[src/rtl/cycle_ctrl_pkg.sv]
// Shared state encodings and widths for the multi-cycle instruction sequencer.
package cycle_ctrl_pkg;

   localparam int unsigned PHASE_W = 3;

   typedef enum logic [PHASE_W-1:0] {
      ST_IDLE   = 3'd0,
      ST_FETCH  = 3'd1,
      ST_DECODE = 3'd2,
      ST_EXEC   = 3'd3,
      ST_MEM    = 3'd4,
      ST_WB     = 3'd5,
      ST_HALT   = 3'd6
   } state_t;

   // A store wins when decode flags both load and store.
   function automatic logic load_only(input logic ld, input logic st);
      return ld & ~st;
   endfunction

endpackage

[src/rtl/cycle_ctrl_edge_rise.sv]
// Rising-edge detector on a clk-synchronous data input; one clk pulse per rise.
module edge_rise (
   input  logic clk,
   input  logic rst,
   input  logic d,
   output logic pulse
);

   logic prev_q;
   logic prev_d;

   always_comb begin
      prev_d = d;
   end

   always_ff @(posedge clk) begin
      if (!rst) prev_q <= 1'b0;
      else      prev_q <= prev_d;
   end

   assign pulse = d & ~prev_q;

endmodule

[src/rtl/cycle_ctrl.sv]
// Multi-cycle sequencer stepping once per reg_clk rising edge.
// Optional retired-instruction counter enabled by defining RETIRE_CNT_EN.
module cycle_ctrl
   import cycle_ctrl_pkg::*;
(
   input  logic               clk,
   input  logic               rst,
   input  logic               reg_clk,
   input  logic               mem_ready,
   input  logic               is_load,
   input  logic               is_store,
   input  logic               is_halt,
   output logic               ir_we,
   output logic               pc_we,
   output logic               rf_we,
   output logic               dmem_re,
   output logic               dmem_we,
   output logic [PHASE_W-1:0] phase,
   output logic               halted
`ifdef RETIRE_CNT_EN
  ,output logic [31:0]        retired
`endif
);

   logic   tick;
   state_t state_q, state_d;
   logic   load_q, load_d;
   logic   store_q, store_d;
   logic   halt_q, halt_d;
   logic   ir_we_q, ir_we_d;
   logic   pc_we_q, pc_we_d;
   logic   rf_we_q, rf_we_d;
   logic   dmem_re_q, dmem_re_d;
   logic   dmem_we_q, dmem_we_d;

   edge_rise u_tick (
      .clk   (clk),
      .rst   (rst),
      .d     (reg_clk),
      .pulse (tick)
   );

   always_comb begin
      state_d = state_q;
      load_d  = load_q;
      store_d = store_q;
      halt_d  = halt_q;
      ir_we_d = 1'b0;
      pc_we_d = 1'b0;
      rf_we_d = 1'b0;
      case (state_q)
         ST_IDLE:   if (tick) state_d = ST_FETCH;
         ST_FETCH:  if (tick) begin
                       state_d = ST_DECODE;
                       ir_we_d = 1'b1;
                    end
         ST_DECODE: if (tick) begin
                       state_d = ST_EXEC;
                       load_d  = load_only(is_load, is_store);
                       store_d = is_store;
                       halt_d  = is_halt;
                    end
         ST_EXEC:   if (tick) state_d = (load_q | store_q) ? ST_MEM : ST_WB;
         ST_MEM:    if (tick && mem_ready) state_d = ST_WB;
         ST_WB:     if (tick) begin
                       state_d = halt_q ? ST_HALT : ST_FETCH;
                       pc_we_d = 1'b1;
                       rf_we_d = ~(store_q | halt_q);
                    end
         ST_HALT:   state_d = ST_HALT;
         default:   state_d = ST_IDLE;
      endcase
      // Built from the next state so the strobes line up exactly with phase==MEM.
      dmem_re_d = (state_d == ST_MEM) && load_q;
      dmem_we_d = (state_d == ST_MEM) && store_q;
   end

   always_ff @(posedge clk) begin
      if (!rst) begin
         state_q   <= ST_IDLE;
         load_q    <= 1'b0;
         store_q   <= 1'b0;
         halt_q    <= 1'b0;
         ir_we_q   <= 1'b0;
         pc_we_q   <= 1'b0;
         rf_we_q   <= 1'b0;
         dmem_re_q <= 1'b0;
         dmem_we_q <= 1'b0;
      end else begin
         state_q   <= state_d;
         load_q    <= load_d;
         store_q   <= store_d;
         halt_q    <= halt_d;
         ir_we_q   <= ir_we_d;
         pc_we_q   <= pc_we_d;
         rf_we_q   <= rf_we_d;
         dmem_re_q <= dmem_re_d;
         dmem_we_q <= dmem_we_d;
      end
   end

   assign ir_we   = ir_we_q;
   assign pc_we   = pc_we_q;
   assign rf_we   = rf_we_q;
   assign dmem_re = dmem_re_q;
   assign dmem_we = dmem_we_q;
   assign phase   = state_q;
   assign halted  = (state_q == ST_HALT);

`ifdef RETIRE_CNT_EN
   logic [31:0] retired_q, retired_d;

   always_comb begin
      retired_d = retired_q + {31'd0, pc_we_q};
   end

   always_ff @(posedge clk) begin
      if (!rst) retired_q <= '0;
      else      retired_q <= retired_d;
   end

   assign retired = retired_q;
`endif

endmodule
[config.mk]
export PLATFORM = ihp-sg13g2
export DESIGN_NAME = cycle_ctrl
export DESIGN_NICKNAME = d
export VERILOG_FILES = /design/src/rtl/cycle_ctrl_pkg.sv /design/src/rtl/cycle_ctrl_edge_rise.sv /design/src/rtl/cycle_ctrl.sv
export SDC_FILE = /design/constraint.sdc
export NUM_CORES = 1
export LEC_CHECK = 0
export BUFFER_PORTS_ARGS = -buffer_cell sg13g2_buf_4
export CORE_AREA = 17 17 80 83
export CTS_CLUSTER_SIZE = 5
export DETAILED_ROUTE_END_ITERATION = 8
export DIE_AREA = 0 0 97 100
export SLEW_MARGIN = 0
export SYNTH_ARGS = -nofsm -noshare
export SYNTH_HDL_FRONTEND = slang
export SYNTH_HIERARCHICAL = 1
export SYNTH_SLANG_ARGS = --single-unit
[constraint.sdc]
create_clock -name clk -period 2.5 [get_ports clk]
set_clock_uncertainty 0.05 [all_clocks]
set_input_delay 0.375 -clock clk [delete_from_list [all_inputs] [get_ports clk]]
set_output_delay 0.375 -clock clk [all_outputs]
set_load 0.05 [all_outputs]
==> qor.txt, run 1 <==
Post-Syn Area per Cell = 18.0 um2
Synth cell types = 19
# hold bufs at CTS = 0
WP buf/inv = 2
IO Port Bufs = 15
Critical Path Fanout Max = 7
Grt total ovfl = 0
Fillers = 246
Final worst slack = 1230 ps
WP data required = 2080 ps
Initial antenna violation count = 0
Post-route insts no fill = 90
Pin count of the biggest net entering global routing = 9
Metal3 routed WL = 796 um
Static Leakage = 155 nW
Area share of the leading cell type in the synthesized netlist = 52.8%
Reg2Reg Depth = 4
Nets@finish = 99
Top post-synthesis cells by count = 12 x dfrbpq_1, 7 x and2_1, 6 x a21oi_1, 5 x inv_1
Worst hold endpoint = dmem_re
Max Cap Viol = 0
Core Region = 3770 um2
Worst r2r src = phase[0]
Vias = 483
Post-CTS resize count = 0
Clock Sinks = 12
TritonCTS clock tree = done
Wire length on Metal4 = 45 um
Pwr Density = 263 nW/um2
Post-synth top flop = dfrbpq_1
Hpwl dp = 1420 um
Final instance area = 1400 um2
# IOs = 16
Clk root buf = buf_2
Type of the worst setup path = reg -> out
Vias per Instance = 5.37
DRT iter0 DRCs = 30
Status = completed
Dominant cells by area after synthesis = dfrbpq_1 53%, and2_1 5.7%, a21oi_1 4.9%
Max-fanout violation count = 0
Critical Path, Cell by Cell = inv_1 > nor3_1 > buf_4
Sequential share of the synthesized area = 52.8%
WL/cell = 19.3 um
Rows = 16
CTS Buffer Depth = 2
#FFs+latches synth = 12
Tap Count = 0
GRT Overall Usage = 2.93%
Worst min-delay path class = reg -> reg
Reg clk slew, reported paths = 60 ps
Cell with the largest stage delay on the worst path = dfrbpq_1
Final WL = 1740 um
Yosys Warn Count = 4
Cts bufs inserted = 3
FF+latch area = 588 um2
Final-report hold violation count = 0
Post-CTS Setup Inserts = 0
FMAX = 786 MHz
Dpl cells = 87
Fin. max-slew vios = 0
Area of the multi-input gates = 437 um2
Most frequent cell after synthesis = dfrbpq_1
Cell count after synthesis = 62
Initial core utilization = 29.5%
RSZ-0062 raised after global routing = false
Reg-to-reg slack, setup = 1400 ps
Worst VDD drop = 0.00122 V
Fin crit share = 50.9%
Reg2reg end = dmem_re
Clk Latency, worst-skew pair = 160 ps
P&R area growth vs syn = 25.6%
H-tree depth = 1
Die X-Extent = 97 um
Die area = 9700 um2
Tmin final = 1270 ps
Hold WS = 258 ps
Routability congestion estimate from global placement = 0.460
Vias in the first global route = 518
Fraction of layout cells with a size suffix above 1 = 22.2%
Dominant delay contributor by cell family on the critical path = flip-flops
Crit. End Element = primary output
Setup WS pre-CTS = 1120 ps
Final setup viols = 0
Worst path max stage delay = 270 ps
Slew @ Worst Pin = 163 ps
Yosys top cell by area = dfrbpq_1
Crit path launch type = flop
Fin Setup TNS = 0 ps
DRT Pass-1 Iters = 4
Die Y = 100 um
Drt drc = 0
Ant. Diodes = 0
Slew margin rel. = 93.5%
CP Data Arrival Time = 850 ps
Global-route wire length before repair = 3000 um
Placed cell areas = 1370 um2
DRT antenna net count = 0
Hold Startpoint = load_q
Wl on Metal2 = 896 um
Syn Std Cell Area = 1110 um2
WHS Path Cells = 1
[worst register-to-register path, stage delays in order, from the launching register on]
cell and delay [ps]:
dfrbpq_1 270, nor2b_2 170, nand3_1 140, a221oi_1 200, and3_1 150
[flip-flops by register name, summed over array words and instances (netlist names)]
signal and cells:
rf_we 1, dmem_we 1, halt_q 1, dmem_re 1
store_q 1, u_tick/prev_q 1, load_q 1, pc_we 1
ir_we 1, phase 3
[per-stage QoR]
step	power [mW]	util (%)
floorplan	0.303	-
CTS	0.371	37.1
global placement	0.313	36.3
finish	0.368	37.1
global route	0.383	37.1
detailed placement	0.313	36.3
[cell usage in the layout (no fill, tap or decap)]
cell	netlist	final
and4_1	1	1
tiehi	2	12
mux2_1	3	3
a221oi_1	2	2
a21o_1	1	1
dfrbpq_1	12	12
and2_1	7	7
nor2_1	2	2
buf_1	0	2
nor3_1	2	2
and3_1	3	3
nand3_1	3	3
buf_4	0	15
buf_2	0	3
nor2b_2	2	2
inv_1	5	5
nand2b_1	3	3
nor2b_1	2	2
a21oi_1	6	6
nand3b_1	1	1
o21ai_1	3	3
[cells by family after synthesis]
logic type | synth area share [%]
flip-flops | 52.8
buffers and inverters | 6.68
multiplexers | 4.89
other | 1.30
AO/OA/AOI/OAI | 11.1
AND/OR/NAND/NOR | 23.3
[report_power, final]
part | internal (mW) | total (mW) | switching (mW)
registers | 0.264 | 0.269 | 0.00418
clock network | 0.0240 | 0.0593 | 0.0352
logic | 0.0184 | 0.0398 | 0.0214
total | 0.307 | 0.368 | 0.0608
[per-layer routing]
layer | global-route usage, % | up-vias | part of all wire (%)
Metal1 | - | 264 | -
Metal2 | 7.57 | 207 | 52
Metal3 | 4.60 | 12 | 46
Metal4 | 0 | 0 | 2.6
Metal5 | 0 | - | 0
[worst max-delay path by stage]
stage                     depth (start not counted)      end     start  slack (ps)
final                                             3   halted  phase[2]        1230
after global routing                              3   halted  phase[2]        1140
after CTS                                         3   halted  phase[2]        1220
after detailed placement                          6  dmem_we   reg_clk        1120
after global placement                            7  dmem_re   reg_clk        1170
after floorplan                                   2   halted  phase[2]        1080
[cell type report]
cell class              count  share of cell area [%]
clock buffers               3                    1.95
inverters                   5                    1.95
repair buffers             17                    16.6
multi-input cells          41                    31.3
flip-flops and latches     12                    42.0
tie cells                  12                    6.23
No activity file was read; power rests on OpenSTA's default activity.
==> run 2: changes to the inputs <==
==> constraint.sdc (replaced) <==
create_clock -name clk -period 1.1 [get_ports clk]
set_clock_uncertainty 0.05 [all_clocks]
set_input_delay 0.165 -clock clk [delete_from_list [all_inputs] [get_ports clk]]
set_output_delay 0.165 -clock clk [all_outputs]
set_load 0.05 [all_outputs]
==> qor.txt, run 2 (synthesis results as in run 1) <==
DRT iter0 DRCs = 25 (-17%)
Hold Startpoint = reg_clk
Slew margin rel. = 92.8% (-0.73 points)
TritonCTS clock tree = done
Reg clk slew, reported paths = 80 ps (+20 ps)
Wl on Metal2 = 1190 um (+32%)
DRT Pass-1 Iters = 4 (unchanged)
Crit path launch type = flop
Post-route insts no fill = 100 (+11%)
# IOs = 16 (unchanged)
Ant. Diodes = 0 (unchanged)
Max reg flops = 3 (unchanged)
Vias in the first global route = 515 (-0.58%)
WP data required = 1110 ps (-970 ps)
GRT Overall Usage = 3.15% (+0.22 points)
Max Cap Viol = 0 (unchanged)
Final-report hold violation count = 0 (unchanged)
H-tree depth = 1 (unchanged)
CP Data Arrival Time = 1080 ps (+230 ps)
Final setup viols = 0 (unchanged)
Reg2Reg Depth = 4 (unchanged)
Hpwl dp = 1540 um (+8.8%)
Clk Latency, worst-skew pair = 180 ps (+20 ps)
Placed cell areas = 1400 um2 (+1.7%)
Initial antenna violation count = 0 (unchanged)
Total power = 879 uW (+140%)
Static Leakage = 149 nW (-4.3%)
Core Region = 3770 um2 (unchanged)
Vias per Instance = 5.23 (-2.5%)
Metal3 routed WL = 875 um (+9.9%)
Global-route wire length before repair = 3120 um (+4.3%)
IO Port Bufs = 15 (unchanged)
Fin. max-slew vios = 0 (unchanged)
Worst r2r src = phase[0]
Die Y = 100 um (unchanged)
DRT antenna net count = 0 (unchanged)
Final instance area = 1490 um2 (+6.6%)
Setup WS pre-CTS = 2.30 ps (-1110 ps)
Pin count of the biggest net entering global routing = 9 (unchanged)
Cts bufs inserted = 3 (unchanged)
Nets@finish = 108 (+9.1%)
Dpl cells = 89 (+2.3%)
Critical Path Fanout Max = 6 (-1)
Rows = 16 (unchanged)
FMAX = 935 MHz
Pwr Density = 589 nW/um2 (+120%)
Die area = 9700 um2 (unchanged)
Reg-to-reg slack, setup = 30 ps (-1370 ps)
Drt drc = 0 (unchanged)
Fin Setup TNS = 0 ps (unchanged)
Reg2reg end = dmem_re
Slew @ Worst Pin = 181 ps (+18.2 ps)
Die X-Extent = 97 um (unchanged)
Initial core utilization = 29.5% (unchanged)
Grt total ovfl = 0 (unchanged)
Wire length on Metal4 = 53 um (+18%)
Crit. End Element = flop
Clk root buf = buf_2
WL/cell = 21.2 um (+9.5%)
Fin crit share = 97.2%
Commonest non-fill, non-tap cell in the layout = buf_4
Worst hold endpoint = u_tick/prev_q
Routability congestion estimate from global placement = 0.476 (+3.5%)
Tap Count = 0 (unchanged)
Final worst slack = 30.4 ps (-1200 ps)
Status = completed
WHS Path Cells = 2 (+1)
CTS Buffer Depth = 2 (unchanged)
Worst VDD drop = 0.00432 V (+250%)
Fraction of layout cells with a size suffix above 1 = 25.0% (+2.8 points)
Clock Sinks = 12 (unchanged)
Max-fanout violation count = 0 (unchanged)
Final WL = 2120 um (+22%)
P&R area growth vs syn = 33.9%
Worst min-delay path class = in -> reg
Most frequent cells in the layout = 16 x buf_4, 12 x tiehi, 11 x buf_1
Tmin final = 1070 ps
Vias = 523 (+8.3%)
Type of the worst setup path = reg -> reg
-- run 2: how the worst max path moves through the flow --
stage                     slack (ps)  endpoint  cells past startpoint     start
after global placement            40   dmem_we                      5   reg_clk
after detailed placement           2     rf_we                      6   reg_clk
after CTS                         40    halted                      4  phase[2]
final                             30   dmem_re                      4  phase[0]
after floorplan                   40    halt_q                      4  phase[1]
after global routing             -30   dmem_re                      4  phase[0]
-- run 2: metal layers --
layer / track usage, % / vias up / part of all wire (%)
Metal1: - / 283 / -
Metal3: 4.56 / 6 / 41
Metal2: 8.68 / 234 / 56
Metal5: 0 / - / 0
Metal4: 0 / 0 / 2.5
-- run 2: critical path: stages (launching register included) --
cell      delay (ps)
dfrbpq_2         230
nor2b_2          130
nand3_1          140
a221oi_1         230
and3_1           160
-- run 2: report_power, final --
part           internal (mW)  total [mW]  switching, mW
clock network         0.0650       0.163         0.0982
registers              0.601       0.610        0.00886
logic                 0.0502       0.106         0.0557
-- run 2: stage by stage --
stage | hold WS (ps) | util [%]
after global routing | 56.9 | 39.5
after CTS | 74.4 | 37.9
final | 74.1 | 39.5
after floorplan | 202 | -
after global placement | 248 | 37.0
after detailed placement | 247 | 37.0
-- run 2: area by class of cell --
class / instances / area [um2]
clock buffer: 4 / 34.5
fill: 243 / 2280
inverter: 5 / 27.2
multi-input combinational: 41 / 445
sequential: 12 / 593
tie: 12 / 87.1
timing repair buffer: 26 / 305
-- run 2: what timing repair did --
item / CTS / global route
hold buffers: 0 / 0
setup endpoints to repair: 1 / 3
cloned: 0 / 0
pin swaps: 0 / 1
endpoints found under the hold margin: 0 / 0
gates resized for setup: 1 / 1
setup buffers: 0 / 7
